`src/rtl/fifo_array_drain.sv`:
```
// Read-side drain controller for the systolic output FIFO array: pops one word per
// column per row in row-major order and streams it out with a linear address.
module fifo_array_drain #(
  parameter int data_size  = 8,
  parameter int array_size = 9,
  parameter int col_bits   = 4,
  parameter int row_bits   = 8,
  parameter int addr_width = 16
) (
  input  logic                             clk,
  input  logic                             rst_n,
  input  logic                             start,
  input  logic [row_bits-1:0]              num_rows,
  input  logic [array_size-1:0]            fifo_empty,
  output logic [array_size-1:0]            fifo_r_en,
  input  logic [data_size*array_size-1:0]  fifo_data,
  output logic [data_size-1:0]             out_data,
  output logic [addr_width-1:0]            out_addr,
  output logic                             out_valid,
  input  logic                             out_ready,
  output logic                             busy,
  output logic                             done
);

  typedef enum logic [2:0] {
    S_IDLE,
    S_WAIT,
    S_READ,
    S_CAPT,
    S_SEND,
    S_DONE
  } state_t;

  state_t                  r_state;
  state_t                  w_next;
  logic [row_bits-1:0]     r_rows;
  logic [row_bits-1:0]     r_row;
  logic [col_bits-1:0]     r_col;
  logic [addr_width-1:0]   r_addr;
  logic [data_size-1:0]    r_data;

  logic [array_size-1:0]   w_r_en;
  logic [data_size-1:0]    w_sel;
  logic                    w_empty;
  logic                    w_last_col;
  logic                    w_last;
  logic                    w_hs;

  // Column mux for the current column's data, empty flag and read enable.
  always_comb begin
    w_sel   = '0;
    w_empty = 1'b1;
    w_r_en  = '0;
    for (int unsigned c = 0; c < array_size; c++) begin
      if (r_col == col_bits'(c)) begin
        w_sel     = fifo_data[c*data_size +: data_size];
        w_empty   = fifo_empty[c];
        w_r_en[c] = (r_state == S_READ);
      end
    end
  end

  assign w_last_col = (r_col == col_bits'(array_size - 1));
  assign w_last     = w_last_col && (r_row == r_rows - row_bits'(1));
  assign w_hs       = (r_state == S_SEND) && out_ready;

  always_comb begin
    w_next = r_state;
    case (r_state)
      S_IDLE: begin
        if (start) begin
          w_next = (num_rows == '0) ? S_DONE : S_WAIT;
        end
      end
      S_WAIT: begin
        if (!w_empty) begin
          w_next = S_READ;
        end
      end
      S_READ: w_next = S_CAPT;
      S_CAPT: w_next = S_SEND;
      S_SEND: begin
        if (w_hs) begin
          w_next = w_last ? S_DONE : S_WAIT;
        end
      end
      S_DONE:  w_next = S_IDLE;
      default: w_next = S_IDLE;
    endcase
  end

  always_ff @(posedge clk) begin
    if (!rst_n) begin
      r_state <= S_IDLE;
      r_rows  <= '0;
      r_row   <= '0;
      r_col   <= '0;
      r_addr  <= '0;
      r_data  <= '0;
    end else begin
      r_state <= w_next;
      case (r_state)
        S_IDLE: begin
          if (start) begin
            r_rows <= num_rows;
            r_row  <= '0;
            r_col  <= '0;
            r_addr <= '0;
          end
        end
        S_CAPT: r_data <= w_sel;
        S_SEND: begin
          if (out_ready) begin
            r_addr <= r_addr + addr_width'(1);
            if (w_last_col) begin
              r_col <= '0;
              r_row <= r_row + row_bits'(1);
            end else begin
              r_col <= r_col + col_bits'(1);
            end
          end
        end
        default: ;
      endcase
    end
  end

  assign fifo_r_en = w_r_en;
  assign out_data  = r_data;
  assign out_addr  = r_addr;
  assign out_valid = (r_state == S_SEND);
  assign busy      = (r_state != S_IDLE);
  assign done      = (r_state == S_DONE);

endmodule

```
`config.mk`:
```
export PLATFORM = ihp-sg13g2
export DESIGN_NAME = fifo_array_drain
export DESIGN_NICKNAME = d
export VERILOG_FILES = /design/src/rtl/fifo_array_drain.sv
export SDC_FILE = /design/constraint.sdc
export NUM_CORES = 1
export LEC_CHECK = 0
export ABC_AREA = 1
export BUFFER_PORTS_ARGS = -buffer_cell sg13g2_buf_2
export CAP_MARGIN = 20
export CORE_MARGIN = 17
export CORE_UTILIZATION = 51
export DETAILED_ROUTE_END_ITERATION = 10
export GPL_TIMING_DRIVEN = 0
export PLACE_DENSITY = 0.8
export SLEW_MARGIN = 5
export SYNTH_ARGS = -nofsm -noshare
export SYNTH_HDL_FRONTEND = slang
export SYNTH_SLANG_ARGS = --single-unit
export TNS_END_PERCENT = 50
```
`constraint.sdc`:
```
create_clock -name clk -period 1.8 [get_ports clk]
set_input_delay 0.18 -clock clk [delete_from_list [all_inputs] [get_ports clk]]
set_output_delay 0.18 -clock clk [all_outputs]
set_load 0.02 [all_outputs]
```
==> summary.md, run 1 <==
Status
• **status** complete, no violations

Global routing
• **wire length of the first global-routing pass** 22.3 mm
• **GRT Util Overall** 0.103
• **GRT overflow** 0
• **number of global-route vias before repair** 3399
• **pin count of the biggest net entering global routing** 9
• **antenna violations before repair** 0

Layout
• **footprint of the multi-input gates** 2800 µm²
• **post-route standard cell area excluding fillers** 7190 µm²
• **growth of design area from synthesis to finish** 31.3%
• **diodes inserted** 0
• **share of the core filled with cells in the final layout** 0.709
• **Filler Cells Inserted** 530
• **number of nets in the final layout** 697
• **area of all sequential standard cells** 2300 µm²
• **fraction of final layout cells with drive strength greater than 1** 0.272
• **Finished Layout Cells** 603

Power
• **total net switching power** 0.502 mW
• **clock network fraction of total power** 0.178
• **worst ir drop on vdd** 0.00607 V
• **internal power summed over all cells** 1.84 mW
• **combinational cell fraction of total power** 0.180
• **switching share of power** 0.215
• **power after layout** 2.34 mW
• **sequential fraction of design power** 0.642
• **ratio of total power to cell area** 325 nW/µm²
• **leakage power total** 217 nW

Drt
• **sum of routed wire length over all layers** 14.1 mm
• **detailed-route vias per instance** 5.57
• **starting DRC count in detailed routing** 252
• **Via Count** 3359
• **DR pass1 iterations** 4
• **average detailed-routed wire length per instance** 23.4 µm
• **remaining routing DRC violations** 0
• **number of nets with antenna violations after routing** 0

Synth
• **largest area contributor in the synthesized netlist** sg13g2_dfrbpq_1
• **Avg Inst Size Synth** 13.4 µm²
• **Synth cell types** 29
• **synthesized area** 5480 µm²
• **number of register bits inferred by synthesis** 47
• **most frequent cells after synthesis** 61 x sg13g2_nand2_1, 53 x sg13g2_nor2_1, 50 x sg13g2_inv_1
• **share of the synthesized area in the top cell type** 0.420
• **count of yosys warnings during synthesis** 1
• **most frequent cell after synthesis** sg13g2_nand2_1
• **post-synthesis instance total** 408
• **top post-synthesis cells by area** sg13g2_dfrbpq_1 42%, sg13g2_nand2_1 8.1%, sg13g2_nor2_1 7.0%
• **share of synthesized area occupied by flip-flops and latches** 0.420
• **Synth Flop Type** sg13g2_dfrbpq_1

Placement
• **dpl cell area** 7030 µm²
• **number of placed instances, taps included** 590
• **total half-perimeter wirelength after legalization and detailed placement** 12.0 mm
• **Post-Place Worst Slack** -32.1 ps
• **routability-driven placement congestion ratio** 0.599
• **buffers added on ports** 127

Flow run
• **max-cap viol count** 0

STA
• **number of max-slew violations in the final report** 0
• **number of max-fanout violations in the final report** 0
• **max-slew headroom at the worst pin** 0.900
• **post-route worst setup slack** 132 ps
• **shortest clock period the worst path allows after layout** 1670 ps
• **Final Hold Vio Count** 0
• **setup skew after layout** 5.57 ps
• **maximum frequency from static timing analysis** 600 MHz
• **minimum hold slack** 125 ps
• **Final Setup Violations** 0
• **total negative slack** 0 ps
• **actual slew at the worst max-slew pin** 251 ps
• **crit share post-route** 0.927

Setup path
• **biggest fanout along the worst timing path** 8
• **cell type of the slowest stage on the worst timing path** sg13g2_dfrbpq_1
• **Worst Setup End Kind** flip-flop
• **required time of the worst setup path** 1910 ps
• **Arrival @ worst endpoint** 1780 ps
• **CP startpoint kind** flip-flop
• **critical path cell sequence** nor2_2 > nand2_2 > o21ai_1 > nor2b_2 > buf_8 > buf_2 > inv_4 > buf_2 > nor3_2 > nand2b_1 > nor2_1 > nand3b_1 > a21oi_1
• **dominant cell type by count on the critical path** sg13g2_buf_2
• **CP Class** flip-flop to flip-flop
• **slowest stage delay, CP** 250 ps

Die
• **placeable core region** 10100 µm²
• **Die Area** 18900 µm²
• **initial cell density of the core** 0.540
• **tap cell count** 0
• **horizontal extent of the die** 138 µm
• **total number of placement rows** 26
• **number of ports placed on the die boundary** 129
• **Die Ht** 138 µm

Clock tree
• **maximum level of the CTS H-tree** 3
• **source-to-sink clock delay at the later pin of the worst-skew pair** 230 ps
• **Sink Count** 47
• **CTS clock-pin slew for the worst setup and hold paths** 50 ps
• **clock tree buffer depth** 2
• **clock buffers created by TritonCTS** 9
• **clock tree from TritonCTS** done
• **library cell used as clock root buffer** sg13g2_buf_4

Worst hold path
• **hold crit path type** primary input to flip-flop

what timing repair did:
| action | 4_1_cts | 5_1_grt |
|---|---|---|
| hold buffers | 0 | 0 |
| resized for setup | 1 | 2 |
| endpoints found under the setup margin | 2 | 9 |
| setup buffers | 0 | 3 |
| pin swaps | 0 | 0 |
layer usage:
metal | vias up | routed length [µm] | GRT usage
Metal5 | - | 0 | 0
Metal4 | 0 | 755 | 0.00416
Metal3 | 87 | 6300 | 0.162
Metal2 | 1518 | 7040 | 0.256
Metal1 | 1754 | - | -
cells by family (layout without fill, tap and decap cells):
kind of cell              count (synthesis)  in the layout  share of synthesized area
buffers and inverters                    59            208                     0.0679
xor gates and xnor gates                  8              8                     0.0212
AOI/OAI and AO/OA                        86             86                      0.157
DFF                                      47             47                      0.420
other                                     1             47                    0.00132
and+or+nand+nor                         207            207                      0.332
power by group through the flow:
stage,clock network (mW),logic (mW),registers (mW)
6_report,0.416,0.421,1.50
5_1_grt,0.465,0.472,1.50
4_1_cts,0.425,0.412,1.50
3_5_place_dp,0,0.410,1.52
3_3_place_gp,0,0.387,1.52
2_1_floorplan,0,0.253,1.52
registers in the layout, summed over array words and instances (netlist names):
register,cells
out_addr,16
out_data,8
r_row,8
r_rows,8
r_col,4
r_state,3
placed cells by master (no fill, tap or decap), types with 6 or more instances in the layout:
| master | n |
|---|---|
| sg13g2_buf_2 | 129 |
| sg13g2_nand2_1 | 61 |
| sg13g2_nor2_1 | 53 |
| sg13g2_inv_1 | 51 |
| sg13g2_tiehi | 47 |
| sg13g2_dfrbpq_1 | 46 |
| sg13g2_a21oi_1 | 33 |
| sg13g2_o21ai_1 | 26 |
| sg13g2_nor3_1 | 17 |
| sg13g2_a22oi_1 | 17 |
| sg13g2_nand3_1 | 15 |
| sg13g2_buf_1 | 14 |
| sg13g2_nor3_2 | 11 |
| sg13g2_nor2b_1 | 11 |
| sg13g2_buf_4 | 10 |
| sg13g2_nand4_1 | 9 |
| sg13g2_a221oi_1 | 8 |
| sg13g2_and2_1 | 7 |
| sg13g2_and3_1 | 6 |
critical path, delay by kind of cell (launching register included):
kind                   cells  cell delay (ps)
AND/OR/NAND/NOR            7              690
AO/OA/AOI/OAI              2              190
buffers and inverters      4              410
flip-flops                 1              250
layout make-up:
type / count / share of cell area
timing repair buffer: 139 / 0.173
buffer: 6 / 0.00933
tie: 47 / 0.0474
multi-input combinational: 301 / 0.389
inverter: 53 / 0.0424
sequential: 47 / 0.320
clock buffer: 9 / 0.0182
clock inverter: 1 / 0.000757
final timing paths:
check / from / end / slack [ps] / depth (start not counted)
setup reg to reg: r_state[1] / out_addr[12] / 130 / 13
hold / removal: num_rows[5] / r_rows[5] / 120 / 3
hold reg to reg: out_addr[15] / out_addr[15] / 310 / 2
setup / recovery: r_state[1] / out_addr[12] / 130 / 13
(Power assumes the default switching activity.)
==> run 2: changes to the inputs <==
--- a/config.mk
+++ b/config.mk
@@ -12,6 +12,7 @@
 export CORE_UTILIZATION = 51
 export DETAILED_ROUTE_END_ITERATION = 10
 export GPL_TIMING_DRIVEN = 0
+export MAX_ROUTING_LAYER = Metal4
 export PLACE_DENSITY = 0.8
 export SLEW_MARGIN = 5
 export SYNTH_ARGS = -nofsm -noshare
==> run 2 against run 1 <==
Final cell count is the same. Sequential share of layout area is the same. Sequential power is essentially flat.
==> summary.md, run 2 (synthesis gave the netlist of run 1 again) <==
Status
• **status** complete, no violations

Setup path
• **dominant cell type by count on the critical path** sg13g2_nor2_2
• **Register-to-Register Path Depth** 10, -3
• **critical path cell sequence** nor2_2 > nand2_2 > o21ai_1 > buf_1 > nor2_2 > nor2_2 > inv_4 > buf_4 > buf_1 > nor3_2
• **required time of the worst setup path** 1900 ps, about the same
• **Arrival @ worst endpoint** 1770 ps, about the same
• **Worst Setup End Kind** flip-flop
• **Bufs and invs on worst path** 4, unchanged
• **cell type of the slowest stage on the worst timing path** sg13g2_dfrbpq_1
• **worst flop-to-flop path startpoint** r_state[1]
• **CP Class** flip-flop to flip-flop
• **CP startpoint kind** flip-flop
• **category of cells accounting for the largest share of critical-path delay** simple AND/OR/NAND/NOR gates
• **endpoint of the most critical register-to-register path** out_addr[11]
• **setup slack of the most critical reg-to-reg path** 140 ps, about the same
• **biggest fanout along the worst timing path** 8, unchanged
• **slowest stage delay, CP** 230 ps, -20 ps

Die
• **total number of placement rows** 26, unchanged
• **initial cell density of the core** 0.540, unchanged
• **tap cell count** 0, unchanged
• **Die Ht** 138 µm, unchanged
• **number of ports placed on the die boundary** 129, unchanged
• **placeable core region** 10100 µm², unchanged
• **Die Area** 18900 µm², unchanged
• **horizontal extent of the die** 138 µm, unchanged

Clock tree
• **CTS clock-pin slew for the worst setup and hold paths** 50 ps, about the same
• **clock tree buffer depth** 2, unchanged
• **clock buffers created by TritonCTS** 9, unchanged
• **Sink Count** 47, unchanged
• **maximum level of the CTS H-tree** 3, unchanged
• **source-to-sink clock delay at the later pin of the worst-skew pair** 230 ps, about the same
• **clock tree from TritonCTS** done
• **cts hold-fix bufs** 0, unchanged
• **library cell used as clock root buffer** sg13g2_buf_4

Power
• **ratio of total power to cell area** 325 nW/µm², about the same
• **leakage power total** 217 nW, unchanged
• **worst ir drop on vdd** 0.00607 V, about the same

Global routing
• **GRT Util Overall** 0.144, +0.0412
• **most utilized layer in the global route result** Metal2
• **wire length of the first global-routing pass** 22.4 mm, +0.42%
• **pin count of the biggest net entering global routing** 9, unchanged
• **number of global-route vias before repair** 3416, +0.50%
• **antenna violations before repair** 0, unchanged
• **fraction of Metal2 tracks used by global routing** 0.261, +0.00563
• **GRT overflow** 0, unchanged
• **Metal4 capacity usage during global routing** 0.00416, unchanged
• **Metal3 track demand over resource in global routing** 0.160, -0.00220

STA
• **maximum frequency from static timing analysis** 601 MHz, +0.23%
• **max-slew headroom at the worst pin** 0.900, about the same
• **minimum hold slack** 120 ps, -4.80 ps
• **Final Hold Vio Count** 0, unchanged
• **crit share post-route** 0.924, -0.00215
• **shortest clock period the worst path allows after layout** 1660 ps, -3.88 ps
• **setup skew after layout** 8.07 ps, +2.50 ps
• **actual slew at the worst max-slew pin** 250 ps, -1.16 ps
• **Final Setup Violations** 0, unchanged
• **total negative slack** 0 ps, unchanged
• **number of max-slew violations in the final report** 0, unchanged
• **number of max-fanout violations in the final report** 0, unchanged

Layout
• **commonest non-fill, non-tap cells in the layout** 129 x sg13g2_buf_2, 61 x sg13g2_nand2_1, 53 x sg13g2_nor2_1
• **diodes inserted** 0, unchanged
• **Filler Cells Inserted** 530, unchanged
• **growth of design area from synthesis to finish** 31.3%, unchanged
• **most common library cell in the layout ignoring fill and taps** sg13g2_buf_2
• **footprint of the multi-input gates** 2800 µm², unchanged
• **area of all sequential standard cells** 2300 µm², unchanged
• **share of the core filled with cells in the final layout** 0.709, unchanged
• **fraction of final layout cells with drive strength greater than 1** 0.272, unchanged
• **number of flip-flops under the largest register name** 16, unchanged
• **number of nets in the final layout** 697, unchanged

Drt
• **detailed-route vias per instance** 5.57, about the same
• **DR pass1 iterations** 4, unchanged
• **average detailed-routed wire length per instance** 23.4 µm, +0.16%
• **starting DRC count in detailed routing** 270, +7.1%
• **number of nets with antenna violations after routing** 0, unchanged
• **Via Count** 3361, +0.060%
• **sum of routed wire length over all layers** 14.1 mm, +0.16%
• **remaining routing DRC violations** 0, unchanged

Placement
• **total half-perimeter wirelength after legalization and detailed placement** 12.0 mm, unchanged
• **routability-driven placement congestion ratio** 0.756, +26%
• **buffers added on ports** 127, unchanged

Worst hold path
• **worst-case hold path end point** r_rows[5]
• **hold crit path type** primary input to flip-flop
• **min-delay src** num_rows[5]
• **number of cells on the worst hold path** 3, unchanged

Flow run
• **max-cap viol count** 0, unchanged

## run 2: cell counts in the layout (fill, tap and decap cells not counted)
No cell type changed its count.
## run 2: cell type report
type / instances / share of cell area
multi-input cells: 301 / 0.389
flip-flops and latches: 47 / 0.320
repair buffers: 139 / 0.173
tie cells: 47 / 0.0474
inverters: 53 / 0.0424
clock buffers: 9 / 0.0182
plain buffers: 6 / 0.00933
clock inverters: 1 / 0.000757
## run 2: how the worst max path moves through the flow
stage	start	to	slack [ps]	cells past startpoint
floorplan	r_state[2]	r_row[7]	480	13
global placement	r_state[2]	r_row[3]	350	9
detailed placement	r_state[2]	out_addr[12]	-30	14
CTS	r_state[2]	out_addr[12]	40	14
global route	r_state[1]	out_addr[11]	-10	10
finish	r_state[1]	out_addr[11]	140	10
## run 2: per-stage QoR
step | instance area, µm² | total power, mW | worst slack, ps | instances
final | 7190 | 2.34 | 136 | 603
after CTS | 7170 | 2.34 | 38.4 | 600
after floorplan | 5810 | 1.77 | 482 | 454
after global routing | 7190 | 2.44 | -13.9 | 603
after global placement | 6970 | 1.90 | 354 | 581
after detailed placement | 7030 | 1.93 | -32.1 | 590
## run 2: metal layers
layer / vias up / routed length (µm)
Metal3: 102 / 6330
Metal1: 1754 / -
Metal5: - / 0
Metal2: 1505 / 7220
Metal4: 0 / 572
## run 2: worst register-to-register path, delay by kind of cell, from the launching register on
| kind | cells | stage delay, ps |
|---|---|---|
| buf+inv | 4 | 510 |
| flops | 1 | 230 |
| compound gates | 1 | 210 |
| simple gates | 5 | 590 |
## run 2: what timing repair did
action,in CTS,in global routing
setup endpoints to repair,2,9
gates resized for setup,1,2
setup buffers,0,3
## run 2: power breakdown
group | switching, mW | internal (mW)
clock | 0.231 | 0.186
sequential | 0.0284 | 1.47
combinational | 0.244 | 0.177
total | 0.504 | 1.84
==> run 3: changes to the inputs <==
--- a/config.mk
+++ b/config.mk
@@ -14,6 +14,7 @@
 export GPL_TIMING_DRIVEN = 0
 export MAX_ROUTING_LAYER = Metal4
 export PLACE_DENSITY = 0.8
+export REMOVE_ABC_BUFFERS = 1
 export SLEW_MARGIN = 5
 export SYNTH_ARGS = -nofsm -noshare
 export SYNTH_HDL_FRONTEND = slang
==> run 3 against run 2 <==
Worst hold slack better by 11 ps. Utilization is 0.21 points lower. Final cell count down 0.17%. Clock skew rose by 1.1 ps. Largest power group unchanged. First-iteration DRC count fell by 13%. Critical endpoint is now out_addr[12]. Fmax up 1.3%. Critical path type unchanged. Flip-flop and latch count unchanged.
==> summary.md, run 3 (synthesis gave the netlist of run 1 again) <==
Power
• **total net switching power** 0.491 mW, -2.6%
• **combinational cell fraction of total power** 0.176, -0.004
• **worst ir drop on vdd** 0.00419 V, -31%
• **internal power summed over all cells** 1.83 mW, -0.35%
• **clock network fraction of total power** 0.177, about the same
• **leakage power total** 215 nW, -1.2%
• **power after layout** 2.32 mW, -0.82%
• **ratio of total power to cell area** 323 nW/µm², -0.52%
• **switching share of power** 0.212, -0.00378
• **sequential fraction of design power** 0.647, +0.006

STA
• **maximum frequency from static timing analysis** 609 MHz, +1.3%
• **RSZ-0062 raised after global routing** false
• **total negative slack** 0 ps, unchanged
• **crit share post-route** 0.913, -0.0116
• **post-route worst setup slack** 157 ps, +20.9 ps
• **number of max-slew violations in the final report** 0, unchanged
• **Final Setup Violations** 0, unchanged
• **max-slew headroom at the worst pin** 0.898, -0.00278
• **number of max-fanout violations in the final report** 0, unchanged
• **setup skew after layout** 9.12 ps, +1.05 ps
• **actual slew at the worst max-slew pin** 257 ps, +6.97 ps
• **Final Hold Vio Count** 0, unchanged
• **shortest clock period the worst path allows after layout** 1640 ps, -20.9 ps

Setup path
• **Arrival @ worst endpoint** 1740 ps, -30 ps
• **CP Class** flip-flop to flip-flop
• **required time of the worst setup path** 1900 ps, about the same
• **slowest stage delay, CP** 270 ps, +40 ps
• **endpoint of the most critical register-to-register path** out_addr[12]
• **worst flop-to-flop path startpoint** r_state[2]
• **cell type of the slowest stage on the worst timing path** sg13g2_dfrbpq_1
• **CP startpoint kind** flip-flop
• **critical path cell sequence** inv_4 > nor3_2 > nand2_1 > o21ai_1 > nor2b_2 > buf_2 > inv_4 > buf_2 > nor3_2 > nand2b_1 > nor2_1 > nand3b_1 > a21oi_1
• **Bufs and invs on worst path** 4, unchanged
• **category of cells accounting for the largest share of critical-path delay** simple AND/OR/NAND/NOR gates
• **Register-to-Register Path Depth** 13, +3
• **biggest fanout along the worst timing path** 8, unchanged
• **Worst Setup End Kind** flip-flop
• **setup slack of the most critical reg-to-reg path** 160 ps, +20 ps
• **Crit path depth** 13, +3

Clock tree
• **clock tree from TritonCTS** done
• **Sink Count** 47, unchanged
• **clock tree buffer depth** 2, unchanged
• **CTS clock-pin slew for the worst setup and hold paths** 40 ps, about the same
• **cts hold-fix bufs** 0, unchanged
• **clock buffers created by TritonCTS** 9, unchanged
• **library cell used as clock root buffer** sg13g2_buf_4
• **source-to-sink clock delay at the later pin of the worst-skew pair** 230 ps, about the same
• **maximum level of the CTS H-tree** 3, unchanged

Die
• **number of ports placed on the die boundary** 129, unchanged
• **initial cell density of the core** 0.540, unchanged
• **tap cell count** 0, unchanged
• **Die Ht** 138 µm, unchanged
• **placeable core region** 10100 µm², unchanged
• **Die Area** 18900 µm², unchanged
• **horizontal extent of the die** 138 µm, unchanged
• **total number of placement rows** 26, unchanged

Global routing
• **number of global-route vias before repair** 3331, -2.5%
• **GRT overflow** 0, unchanged
• **antenna violations before repair** 0, unchanged
• **wire length of the first global-routing pass** 21.5 mm, -3.8%
• **GRT Util Overall** 0.139, -0.00499
• **pin count of the biggest net entering global routing** 9, unchanged

Drt
• **starting DRC count in detailed routing** 236, -13%
• **remaining routing DRC violations** 0, unchanged
• **number of nets with antenna violations after routing** 0, unchanged
• **sum of routed wire length over all layers** 14.1 mm, about the same
• **detailed-route vias per instance** 5.49, -1.6%
• **DR pass1 iterations** 4, unchanged
• **average detailed-routed wire length per instance** 23.5 µm, +0.19%
• **Via Count** 3302, -1.8%

Layout
• **fraction of final layout cells with drive strength greater than 1** 0.272, +0.000452
• **commonest non-fill, non-tap cells in the layout** 131 x sg13g2_buf_2, 61 x sg13g2_nand2_1, 53 x sg13g2_nor2_1
• **growth of design area from synthesis to finish** 30.9%
• **Filler Cells Inserted** 540, +1.9%
• **post-route standard cell area excluding fillers** 7170 µm², -0.30%
• **most common library cell in the layout ignoring fill and taps** sg13g2_buf_2
• **number of nets in the final layout** 696, -0.14%
• **number of flip-flops under the largest register name** 16, unchanged
• **diodes inserted** 0, unchanged

Placement
• **dpl cell area** 7000 µm², -0.41%
• **Post-Place Worst Slack** -179 ps, -147 ps
• **total half-perimeter wirelength after legalization and detailed placement** 11.9 mm, -0.59%
• **routability-driven placement congestion ratio** 0.790, +4.5%
• **buffers added on ports** 128, +0.79%

Worst hold path
• **number of cells on the worst hold path** 3, unchanged
• **worst-case hold path end point** r_rows[3]
• **min-delay src** num_rows[3]
• **hold crit path type** primary input to flip-flop

Flow run
• **max-cap viol count** 0, unchanged

Status
• **status** complete, no violations

-- run 3: metrics by stage --
step	instances	utilization	hold slack, ps
CTS	599	0.704	117
floorplan	448	-	267
global route	602	0.707	111
global placement	576	0.681	297
detailed placement	589	0.690	295
finish	602	0.707	131
-- run 3: timing repair --
action | CTS | global route
resized for setup | 1 | 4
endpoints found under the hold margin | 0 | 0
pin swaps | 0 | 1
setup buffers | 0 | 3
setup endpoints to repair | 8 | 9
-- run 3: power groups by stage --
stage	registers [mW]	clock network [mW]	logic, mW
finish	1.50	0.411	0.408
global route	1.50	0.466	0.452
CTS	1.50	0.427	0.395
detailed placement	1.52	0	0.392
global placement	1.52	0	0.366
floorplan	1.52	0	0.235
-- run 3: final cells by class --
type | count | area [µm²] | share of cell area
Multi-Input combinational cell | 301 | 2800 | 0.390
Sequential cell | 47 | 2300 | 0.321
Timing Repair Buffer | 144 | 1290 | 0.180
Tie cell | 47 | 341 | 0.0476
Inverter | 53 | 305 | 0.0425
Clock buffer | 9 | 131 | 0.0182
Clock inverter | 1 | 5.44 | 0.000759
-- run 3: worst max path at each step --
stage	startpoint	slack, ps	to
global placement	r_state[2]	260	out_addr[12]
floorplan	r_state[1]	450	r_row[7]
CTS	r_state[2]	5	r_row[5]
finish	r_state[2]	160	out_addr[12]
detailed placement	rst_n	-180	r_row[5]
global route	r_state[2]	20	out_addr[12]
-- run 3: metal layers --
metal	track usage	routed length, µm	vias to the layer above
Metal1	-	-	1755
Metal2	0.250	7050	1434
Metal3	0.159	6510	113
Metal5	-	0	-
Metal4	0	567	0
-- run 3: worst reg2reg max path: stages (launching register included) --
cell and delay (ps):
sg13g2_dfrbpq_1 270, sg13g2_inv_4 60, sg13g2_nor3_2 140, sg13g2_nand2_1 130, sg13g2_o21ai_1 140, sg13g2_nor2b_2 80
sg13g2_buf_2 140, sg13g2_inv_4 40, sg13g2_buf_2 130, sg13g2_nor3_2 60, sg13g2_nand2b_1 70, sg13g2_nor2_1 70
sg13g2_nand3b_1 110, sg13g2_a21oi_1 80
